===== src/rtl/alu_seq_pkg.sv =====
// Shared types and constants for the ALU op sequencer: opcodes, FSM states, instruction field layout.
// Optional SEQ_ZERO_SKIP_EN build enables skip-if-zero instructions in alu_op_sequencer.
package alu_seq_pkg;

  localparam int INSTR_W  = 11;
  localparam int SKIP_BIT = 10;
  localparam int NOWB_BIT = 9;
  localparam int OP_LO    = 6;
  localparam int RD_LO    = 4;
  localparam int RS1_LO   = 2;
  localparam int RS2_LO   = 0;

  localparam logic [2:0] OP_ADD = 3'b000;
  localparam logic [2:0] OP_SUB = 3'b001;
  localparam logic [2:0] OP_AND = 3'b010;
  localparam logic [2:0] OP_XOR = 3'b011;
  localparam logic [2:0] OP_SLT = 3'b101;

  typedef enum logic [1:0] {
    IDLE   = 2'd0,
    DECODE = 2'd1,
    EXEC   = 2'd2,
    RETIRE = 2'd3
  } state_e;

  function automatic logic op_is_legal(input logic [2:0] op);
    return (op == OP_ADD) || (op == OP_SUB) || (op == OP_AND) ||
           (op == OP_XOR) || (op == OP_SLT);
  endfunction

endpackage


===== src/rtl/alu_op_decode.sv =====
// Combinational opcode legality check and ALUControl mapping; illegal ops map to the ADD encoding.
module alu_op_decode
  import alu_seq_pkg::*;
(
  input  logic [2:0] op_i,
  output logic       legal_o,
  output logic [2:0] alu_ctrl_o
);

  always_comb begin
    legal_o    = op_is_legal(op_i);
    alu_ctrl_o = legal_o ? op_i : OP_ADD;
  end

endmodule


===== src/rtl/alu_op_sequencer.sv =====
// Sequences one packed ALU instruction through DECODE/EXEC/RETIRE towards the Datapath.
// Build with SEQ_ZERO_SKIP_EN defined to honour the skip-if-zero instruction bit.
module alu_op_sequencer
  import alu_seq_pkg::*;
#(
  parameter int ADDR_W  = 2,
  parameter int CNT_W   = 16,
  parameter int INSTR_W = alu_seq_pkg::INSTR_W
) (
  input  logic               clk,
  input  logic               rst,
  input  logic               instr_valid,
  output logic               instr_ready,
  input  logic [INSTR_W-1:0] instr,
  output logic               wr,
  output logic [2:0]         ALUControl,
  output logic [ADDR_W-1:0]  addr1,
  output logic [ADDR_W-1:0]  addr2,
  output logic [ADDR_W-1:0]  addr3,
  input  logic               Zero,
  output logic               busy,
  output logic               done,
  output logic               zero_flag,
  output logic               illegal,
  output logic [CNT_W-1:0]   retired_cnt,
  output state_e             dbg_state
);

  // Handshake: an instruction transfers on a rising edge where instr_valid && instr_ready;
  // instr_ready is high only in IDLE and only once reset has been released for an edge.
  state_e             state_q, state_d;
  logic               alive_q;
  logic [INSTR_W-1:0] instr_q;
  logic               skip_q, skip_d;
  logic               zero_flag_q;
  logic [CNT_W-1:0]   cnt_q;
  logic               legal;
  logic               accept;

  alu_op_decode u_decode (
    .op_i       (instr_q[OP_LO +: 3]),
    .legal_o    (legal),
    .alu_ctrl_o (ALUControl)
  );

`ifdef SEQ_ZERO_SKIP_EN
  // Skip decision uses the flag left by the previous instruction.
  assign skip_d = instr[SKIP_BIT] & zero_flag_q;
`else
  logic unused_skip_bit;
  assign unused_skip_bit = instr[SKIP_BIT];
  assign skip_d          = 1'b0;
`endif

  assign accept = instr_valid && instr_ready;

  always_comb begin
    state_d     = state_q;
    instr_ready = 1'b0;
    busy        = 1'b1;
    wr          = 1'b0;
    done        = 1'b0;
    illegal     = 1'b0;
    case (state_q)
      IDLE: begin
        busy        = 1'b0;
        instr_ready = alive_q;
        if (accept) state_d = DECODE;
      end
      DECODE: state_d = EXEC;
      EXEC: begin
        wr      = legal && !instr_q[NOWB_BIT] && !skip_q;
        state_d = RETIRE;
      end
      RETIRE: begin
        done    = 1'b1;
        illegal = !legal;
        state_d = IDLE;
      end
      default: state_d = IDLE;
    endcase
  end

  always_ff @(posedge clk or negedge rst) begin
    if (!rst) begin
      state_q     <= IDLE;
      alive_q     <= 1'b0;
      instr_q     <= '0;
      skip_q      <= 1'b0;
      zero_flag_q <= 1'b0;
      cnt_q       <= '0;
    end else begin
      state_q <= state_d;
      alive_q <= 1'b1;
      if (accept) begin
        instr_q <= instr;
        skip_q  <= skip_d;
      end
      // Compare-only (nowb) instructions still update the flag.
      if (state_q == EXEC && legal && !skip_q) zero_flag_q <= Zero;
      if (state_q == RETIRE) cnt_q <= cnt_q + CNT_W'(1);
    end
  end

  assign addr1       = instr_q[RS1_LO +: ADDR_W];
  assign addr2       = instr_q[RS2_LO +: ADDR_W];
  assign addr3       = instr_q[RD_LO +: ADDR_W];
  assign zero_flag   = zero_flag_q;
  assign retired_cnt = cnt_q;
  assign dbg_state   = state_q;

endmodule

===== config.mk =====
export PLATFORM = ihp-sg13g2
export DESIGN_NAME = alu_op_sequencer
export DESIGN_NICKNAME = d
export VERILOG_FILES = /design/src/rtl/alu_seq_pkg.sv /design/src/rtl/alu_op_decode.sv /design/src/rtl/alu_op_sequencer.sv
export SDC_FILE = /design/constraint.sdc
export NUM_CORES = 1
export LEC_CHECK = 0
export BUFFER_PORTS_ARGS = -buffer_cell sg13g2_buf_2
export CAP_MARGIN = 20
export CELL_PAD_IN_SITES_DETAIL_PLACEMENT = 1
export CELL_PAD_IN_SITES_GLOBAL_PLACEMENT = 2
export CORE_MARGIN = 24
export CORE_UTILIZATION = 36
export CTS_CLUSTER_SIZE = 7
export DETAILED_ROUTE_END_ITERATION = 12
export GPL_TIMING_DRIVEN = 0
export HOLD_SLACK_MARGIN = 0.15
export PLACE_DENSITY_LB_ADDON = 0.1
export SLEW_MARGIN = 20
export SYNTH_ARGS = -nofsm -noshare
export SYNTH_HDL_FRONTEND = slang
export SYNTH_SLANG_ARGS = --single-unit

===== constraint.sdc =====
create_clock -name clk -period 2.1 [get_ports clk]
set_input_delay 0.42 -clock clk [delete_from_list [all_inputs] [get_ports clk]]
set_output_delay 0.42 -clock clk [all_outputs]
set_load 0.005 [all_outputs]

After elaboration in Yosys (flattened, before gate mapping):

Index checks and enable logic that the tools add are counted.

* flip-flop bits (word level): 30
* logic and storage cells: 33

* equal/unequal tests: 8
* add/subtract/negate cells: 1
* muxes and demuxes: 8
* reduce and logical (&&, ||, !) cells: 11

Operators by type and width (count)
* $add 16x1->16 const B: 1
* $pmux 2 s4: 1
* $eq 3x2->1 const B: 2
* $mux 1: 5
* $eq 2x2->1 const B: 2
* $logic_or 1x1->1: 4
* $eq 3x1->1 const B: 1
* $eq 3x3->1 const B: 1
* $logic_and 1x1->1: 3
* $logic_not 3->1: 1
* $mux 3: 1
* $eq 2x1->1 const B: 1
* $logic_not 1->1: 2
* $logic_not 2->1: 1
* $mux 2: 1
* $ne 2x2->1 const B: 1

Logic depth before layout (Yosys ltp):

Gate-level depths: netlist of run 1.

* depth in word-level cells: 7
* mapped depth: 5
* depth with buffers taken out: 4

Cells and area by module:

A second synthesis of run 1 with hierarchy kept.

* cells, all modules: 105
* area total of the unflattened synthesis: 2331.5 um2

By module, submodules not included
* alu_op_sequencer: times used 1, area each 2277.1 um2, sequential area each 1469.7 um2, cells an instance 99
* alu_op_decode: times used 1, area each 54.4 um2, sequential area each 0.0 um2, cells an instance 6

Worst setup path after synthesis of run 1:

OpenSTA, ideal clock, no wires.

* path type: register to register
* from: register state_q[1], in the netlist dbg_state[1]
* to: register cnt_q[11], in the netlist retired_cnt[11]
* path buffers: 0
* cell stages (with the launch flop): 5
* clock period less this slack: 1.124 ns
* data arrival time: 1.002 ns
* data required time: 1.977 ns
* setup slack: 0.976 ns
* library setup time: 0.123 ns
* cells stage by stage: dfrbpq_1 nand4_1 nor4_2 nand3_1 xnor2_1

* longest elaborated chain between the ends: 1

RTL lines
* start: declaration: line alu_op_sequencer.sv:31 `state_e state_q, state_d;`
* start signal: assignment: line alu_op_sequencer.sv:93 `state_q <= state_d;`
* $eq 2x2->1: line alu_op_sequencer.sv:101 `if (state_q == RETIRE) cnt_q <= cnt_q + CNT_W'(1);`
* end signal: assignment: line alu_op_sequencer.sv:101
* end: declaration: line alu_op_sequencer.sv:36 `logic [CNT_W-1:0] cnt_q;`

No other way between the ends.
A chain may end at the register's enable or synchronous reset.

Worst setup path in the final report of run 1:

* from: register instr_q[7]
* to: output port wr

* longest elaborated chain between the ends: 7
* elaborated cells on any way between the ends: 11
* those cells by class: eq/ne: 4; mux: 1; reduce/logical: 6

RTL lines
* start: declaration: line alu_op_sequencer.sv:33 `logic [INSTR_W-1:0] instr_q;`
* start signal: assignment: line alu_op_sequencer.sv:96 `instr_q <= instr;`
* $eq 3x1->1 / $logic_not 3->1 (equally long branches): line alu_seq_pkg.sv:27 `return (op == OP_ADD) || (op == OP_SUB) || (op == OP_AND) ||`
* $logic_or 1x1->1 (3 in series): line alu_seq_pkg.sv:27
* $logic_or 1x1->1 *: line alu_seq_pkg.sv:28 `(op == OP_XOR) || (op == OP_SLT);`
* $logic_and 1x1->1 *: line alu_op_sequencer.sv:72 `wr = legal && !instr_q[NOWB_BIT] && !skip_q;`
* $mux 1 *: line alu_op_sequencer.sv:64 `case (state_q)`
* end: declaration: line alu_op_sequencer.sv:15 `output logic wr,`

Mark *: on every way between the ends. The rest lies on a longest branch, timed or not.

==> flow_metrics.tcl, run 1 <==
set metrics [dict create \
    initial_core_util_pct 38.63 \
    use_metal4_pct 0 \
    final-setup-viol-count 0 \
    path_clk_slew_ns 0.03 \
    grt.busiest_layer "Metal2" \
    initialDrtViolationCount 22 \
    fin_skew_ns 0.002769 \
    taps 0 \
    drv_fanout 0 \
    ir_drop_mv 5.366 \
    cap_viol_max_count 0 \
    tns_ns 0 \
    wl_metal3_um 2242 \
    cts_resized 0 \
    htreeDepth 3 \
    hold_buffers 0 \
    place.gp.congestion 0.4969 \
    status "finished clean" \
    max_slew_margin_pct 85.31 \
    clk_latency_ns 0.21 \
    fillers 405 \
    arrival_ns 0.87 \
    ys_types 19 \
    final_cell_mix "46 x buf_2, 30 x dfrbpq_1, 13 x buf_1" \
    wire_per_inst_um 27.09 \
    crit_path_end_kind "primary output" \
    post_drt_via_cell_ratio 5.211 \
    io_buffer_count 46 \
    finish.net_count 186 \
    worst-path-max-fanout 4 \
    core_area_mm2 0.006096 \
    root_buffer "buf_4" \
    synth-seq-cells 30 \
    worstSetupPathType "reg -> out" \
    grt_pass1_wl_um 7178 \
    grt_pass1_vias 1077 \
    syn_to_final_growth_pct 25.58 \
    num_rows 20 \
    period_share_pct 61.57 \
    avgSynthCellArea_um2 21.81 \
    metal2_usage_pct 9.555 \
    cts_buffers 9 \
    drv_slew 0 \
    grt-ovfl-total 0 \
    p_per_area_mw_per_mm2 606.8 \
    finalHoldViolCount 0 \
    syn_nets 123 \
    period_needed_ns 1.293 \
    wirelength_metal2_um 2384 \
    syn_inst 108 \
    routed_wl_um 4633 \
    multi_input_area_um2 794.7 \
    drc 0 \
    totalPowerFinal_w 0.001795 \
    die_width_um 128.9 \
    use_metal3_pct 7.267 \
    cts_tree "built" \
    grt_use_total_pct 4.145 \
    antenna_found_initial 0 \
    drt.antenna.violating_nets 0 \
    die_h_um 128.9 \
    synth.yosys.seq_area_share_pct 62.40 \
    tightestPinTransition_ns 0.3682 \
    p_leak_nw 198.6 \
    fin_ws_ns 0.8071 \
    antenna_cells 0 \
    cp.required_ns 1.68 \
    hpwl_um 3817 \
    synth_area_mm2 0.002355 \
    utilization_pct 48.51 \
    startpoint_type "register" \
    die_area_mm2 0.01661 \
    mostFrequentLayoutCell "buf_2" \
    ioPinCount 48 \
    max_freq_mhz 773.5 \
    finalInstanceArea_mm2 0.002957 \
    hold_path.class "reg -> reg" \
    cts_sinks 30 \
    rsz0062_at_grt "false" \
    clock_path_buffers 2 \
    ys_warn_count 1 \
    cts_setup_buffers 0 \
    wl_metal4_um 6 \
    ff_latch_area_mm2 0.001470 \
    place_ws_ns 0.7919 \
    place_area_mm2 0.002816 \
    num_vias 891 \
    grt_max_degree 9 \
    drive_above_1_share_pct 35.09 \
    firstDrtPassIters 3 \
]
[logic make-up after synthesis]
family                    synth area share [%]
AOI/OAI and AO/OA                        1.156
xor gates and xnor gates                 10.48
buffers and inverters                    3.544
DFF                                      62.40
muxes                                    8.475
other                                   0.3082
and+or+nand+nor                          13.64
[registers in the layout, summed over array words and instances (netlist names)]
name         flops
alive_q          1
dbg_state        2
instr_q         10
retired_cnt     16
zero_flag        1
[through the flow]
step                hold WS [ns]  std cells
global route              0.3017        171
CTS                       0.2844        171
global placement          0.2686        154
floorplan                 0.2680        108
finish                    0.2808        171
detailed placement        0.2735        160
[synthesized netlist by cell type (all sizes together)]
cell	count	area, um^2
dfrbpq	30	1470
xnor2	12	174.2
mux2	11	199.6
nand2	8	58.06
buf	7	50.80
inv	6	32.66
nor2	5	36.29
xor2	5	72.58
nand3	4	36.29
a21oi	3	27.22
nand2b	3	27.22
or2	3	32.66
and3	2	25.40
nand4	2	21.77
nor2b	2	18.14
nor4	2	43.55
and2	1	9.072
or3	1	12.70
tiehi	1	7.258
[worst paths after layout]
kind / depth (start not counted) / endpoint / start / slack [ns]
setup / recovery: 4 / wr / instr_q[7] / 0.81
hold / removal: 1 / retired_cnt[15] / retired_cnt[15] / 0.28
setup reg to reg: 4 / retired_cnt[10] / dbg_state[1] / 0.83
hold reg to reg: 1 / retired_cnt[15] / retired_cnt[15] / 0.28
max in group asynchronous: 3 / retired_cnt[9] / rst / 1.31
min in group asynchronous: 3 / retired_cnt[4] / rst / 0.71
[critical path, cell delays in order (launching register included)]
cell	delay, ns
dfrbpq_1	0.19
nand2b_1	0.13
a21oi_1	0.14
nor2b_1	0.12
buf_2	0.08
[report_power, final]
part / internal, W / switching [W]
combinational: 0.000246 / 0.000156
sequential: 0.00101 / 0.0000905
clock: 0.000159 / 0.000129
total: 0.00142 / 0.000376
[cell type report]
class | instances | share of cell area, %
inverter | 6 | 1.104
sequential | 30 | 49.69
tie | 1 | 0.2454
clock inverter | 2 | 0.3681
clock buffer | 9 | 4.417
timing repair buffer | 52 | 15.58
multi-input combinational | 64 | 26.87
buffer | 7 | 1.718
[metal layers]
layer / vias up / part of all wire, %
Metal3: 4 / 48
Metal5: - / 0
Metal1: 496 / -
Metal2: 391 / 51
Metal4: 0 / 0.13
No activity file was read; power rests on OpenSTA's default activity.
==> inputs of run 2 (changes only) <==
ABC_AREA = 1   (was unset)
CORE_UTILIZATION = 33   (was 36)
clock period = 1.2 ns   (was 2.1 ns; I/O delays follow)
==> run 2 against run 1 <==
Effect of this change:
- the flow now finishes with violations (negative setup slack)
- die area grew 3.1%
- sequential cell count is the same
- sequential share of layout area shrank 2.7 points
- final area grew 6.3%
- non-clock buffer count grew 23
- routed wire length grew 14%
- highest routed layer unchanged
- utilization shrank 0.56 points
- cell count grew 16%
==> flow_metrics.tcl, run 2 <==
set metrics [dict create \
    clock_path_buffers 2 \
    grt_pass1_vias 1106 \
    cts_sinks 30 \
    grt_pass1_wl_um 8157 \
    final-setup-viol-count 5 \
    max_freq_mhz 748.3 \
    wire_per_inst_um 26.51 \
    drv_fanout 0 \
    die_h_um 130.9 \
    num_vias 1001 \
    synth_top_cell_area_share_pct 64.85 \
    synth.yosys.seq_area_share_pct 64.85 \
    wirelength_metal2_um 3156 \
    worst-path-max-fanout 4 \
    cp.required_ns 1.30 \
    wl_metal4_um 1 \
    syn_inst 109 \
    final_cell_mix "49 x buf_2, 35 x buf_1, 26 x dfrbpq_1" \
    synthFlopType "dfrbpq_1" \
    finalInstanceArea_mm2 0.003143 \
    ys_types 18 \
    hpwl_um 3893 \
    synth_area_mm2 0.002266 \
    hold_path.class "in -> reg" \
    synth.most_common_cell "dfrbpq_1" \
    fin_ws_ns -0.1364 \
    taps 0 \
    die_width_um 130.9 \
    path_clk_slew_ns 0.04 \
    clk_latency_ns 0.22 \
    tightestPinTransition_ns 0.2362 \
    firstDrtPassIters 2 \
    period_needed_ns 1.336 \
    synth_common_cells "30 x dfrbpq_1, 11 x inv_1, 8 x a21oi_1, 8 x mux2_1, 8 x nor2_1" \
    worstSetupPathType "reg -> reg" \
    clockPowerShare_pct 17.1 \
    grt_use_total_pct 4.492 \
    antenna_cells 0 \
    num_rows 21 \
    rsz0062_at_grt "true" \
    status "complete, but fails checks" \
    grt-ovfl-total 0 \
    core_area_mm2 0.006554 \
    finish.net_count 210 \
    p_int_w 0.002542 \
    routed_wl_um 5275 \
    largest_register_ffs 16 \
    seqPwrFrac_pct 57.5 \
    initial_core_util_pct 34.58 \
    root_buffer "buf_4" \
    cts_tree "built" \
    ioPinCount 48 \
    drv_slew 0 \
    p_per_area_mw_per_mm2 1045 \
    synth-seq-cells 30 \
    finalHoldViolCount 0 \
    synthTopCellsByArea "dfrbpq_1 65%, mux2_1 6.4%, xnor2_1 4.5%" \
    syn_nets 124 \
    max_slew_margin_pct 90.58 \
    switchingPower_w 0.0007413 \
    drt.antenna.violating_nets 0 \
    drc 0 \
    crit_path_end_kind "register" \
    place.gp.congestion 0.5062 \
    grt_max_degree 9 \
    initialDrtViolationCount 59 \
    syn_to_final_growth_pct 38.67 \
    avgSynthCellArea_um2 20.79 \
    arrival_ns 1.44 \
    cap_viol_max_count 0 \
    startpoint_type "register" \
    cts_buffers 9 \
    io_buffer_count 46 \
    post_drt_via_cell_ratio 5.030 \
    die_area_mm2 0.01713 \
    tns_ns -0.5587 \
    synth_top_area_cell "dfrbpq_1" \
    htreeDepth 3 \
    wl_metal3_um 2117 \
    ys_warn_count 1 \
    antenna_found_initial 0 \
    sw_frac_of_total_pct 22.57 \
    mostFrequentLayoutCell "buf_2" \
    fillers 459 \
    ir_drop_mv 5.106 \
    place_area_mm2 0.002731 \
    pwr-share-comb_pct 25.5 \
    violations "negative setup slack" \
    period_share_pct 111.4 \
    p_leak_nw 213.0 \
    hold_buffers 0 \
    drive_above_1_share_pct 39.20 \
    fin_skew_ns 0.004726 \
]
==> run 2: repair_timing <==
| item | in CTS | in global routing |
|---|---|---|
| pin swaps | 9 | 11 |
| gates resized for setup | 10 | 10 |
| setup endpoints to repair | 14 | 18 |
| setup buffers | 30 | 7 |
==> run 2: worst max-delay path, cell delays in order, from the launching register on <==
cell	delay, ns
dfrbpq_2	0.19
nand2_2	0.06
nor2_2	0.07
nand4_1	0.15
nor3_2	0.13
nand4_1	0.11
buf_2	0.11
nor3_2	0.13
nand3_1	0.15
xnor2_1	0.11
==> run 2: final cells by class <==
class                      instances  area [um^2]  area share [%]
tie                                1        7.258          0.2309
sequential                        30         1477           47.00
inverter                          11        61.69           1.963
buffer                             7        50.80           1.617
clock buffer                      13        159.7           5.081
timing repair buffer              75        656.8           20.90
multi-input combinational         60        718.5           22.86
clock inverter                     2        10.89          0.3464
==> run 2: logic make-up after synthesis <==
| kind of cell | count (synthesis) | share of synthesized area, % |
|---|---|---|
| other | 1 | 0.3203 |
| DFF | 30 | 64.85 |
| AOI/OAI and AO/OA | 10 | 4.003 |
| and+or+nand+nor | 31 | 12.49 |
| buffers and inverters | 18 | 4.884 |
| xor gates and xnor gates | 11 | 7.046 |
| muxes | 8 | 6.405 |
==> run 2: worst paths after layout <==
| check | startpoint | endpoint | slack (ns) | depth (start not counted) |
|---|---|---|---|---|
| setup / recovery | dbg_state[0] | retired_cnt[14] | -0.14 | 9 |
| hold / removal | instr[6] | instr_q[6] | 0.20 | 3 |
| setup reg to reg | dbg_state[0] | retired_cnt[14] | -0.14 | 9 |
| hold reg to reg | retired_cnt[15] | retired_cnt[15] | 0.28 | 1 |
| max in group asynchronous | rst | instr_q[3] | 0.30 | 4 |
| min in group asynchronous | rst | retired_cnt[15] | 0.32 | 2 |
==> run 2: stage by stage <==
step / utilization [%] / worst slack [ns] / instances / power [W] / hold WS (ns)
CTS: 47.70 / -0.1519 / 202 / 0.003290 / 0.1893
finish: 47.95 / -0.1364 / 199 / 0.003284 / 0.2024
global route: 47.95 / -0.2556 / 199 / 0.003481 / 0.1877
floorplan: - / -0.2739 / 109 / 0.002221 / 0.2679
global placement: 41.00 / -0.5186 / 155 / 0.002585 / 0.2713
detailed placement: 41.67 / -0.6229 / 161 / 0.002623 / 0.2732
==> run 2: power groups by stage <==
stage | registers [W] | logic, W | clock network [W]
finish | 0.00189 | 0.000836 | 0.000561
global route | 0.00191 | 0.000938 | 0.000630
CTS | 0.00189 | 0.000817 | 0.000583
detailed placement | 0.00192 | 0.000704 | 0
global placement | 0.00190 | 0.000684 | 0
floorplan | 0.00189 | 0.000332 | 0
==> run 2: layer usage <==
layer   share of wire (%)  track usage, %
Metal5                  0               0
Metal4              0.019               0
Metal3                 40           6.409
Metal2                 60           12.26
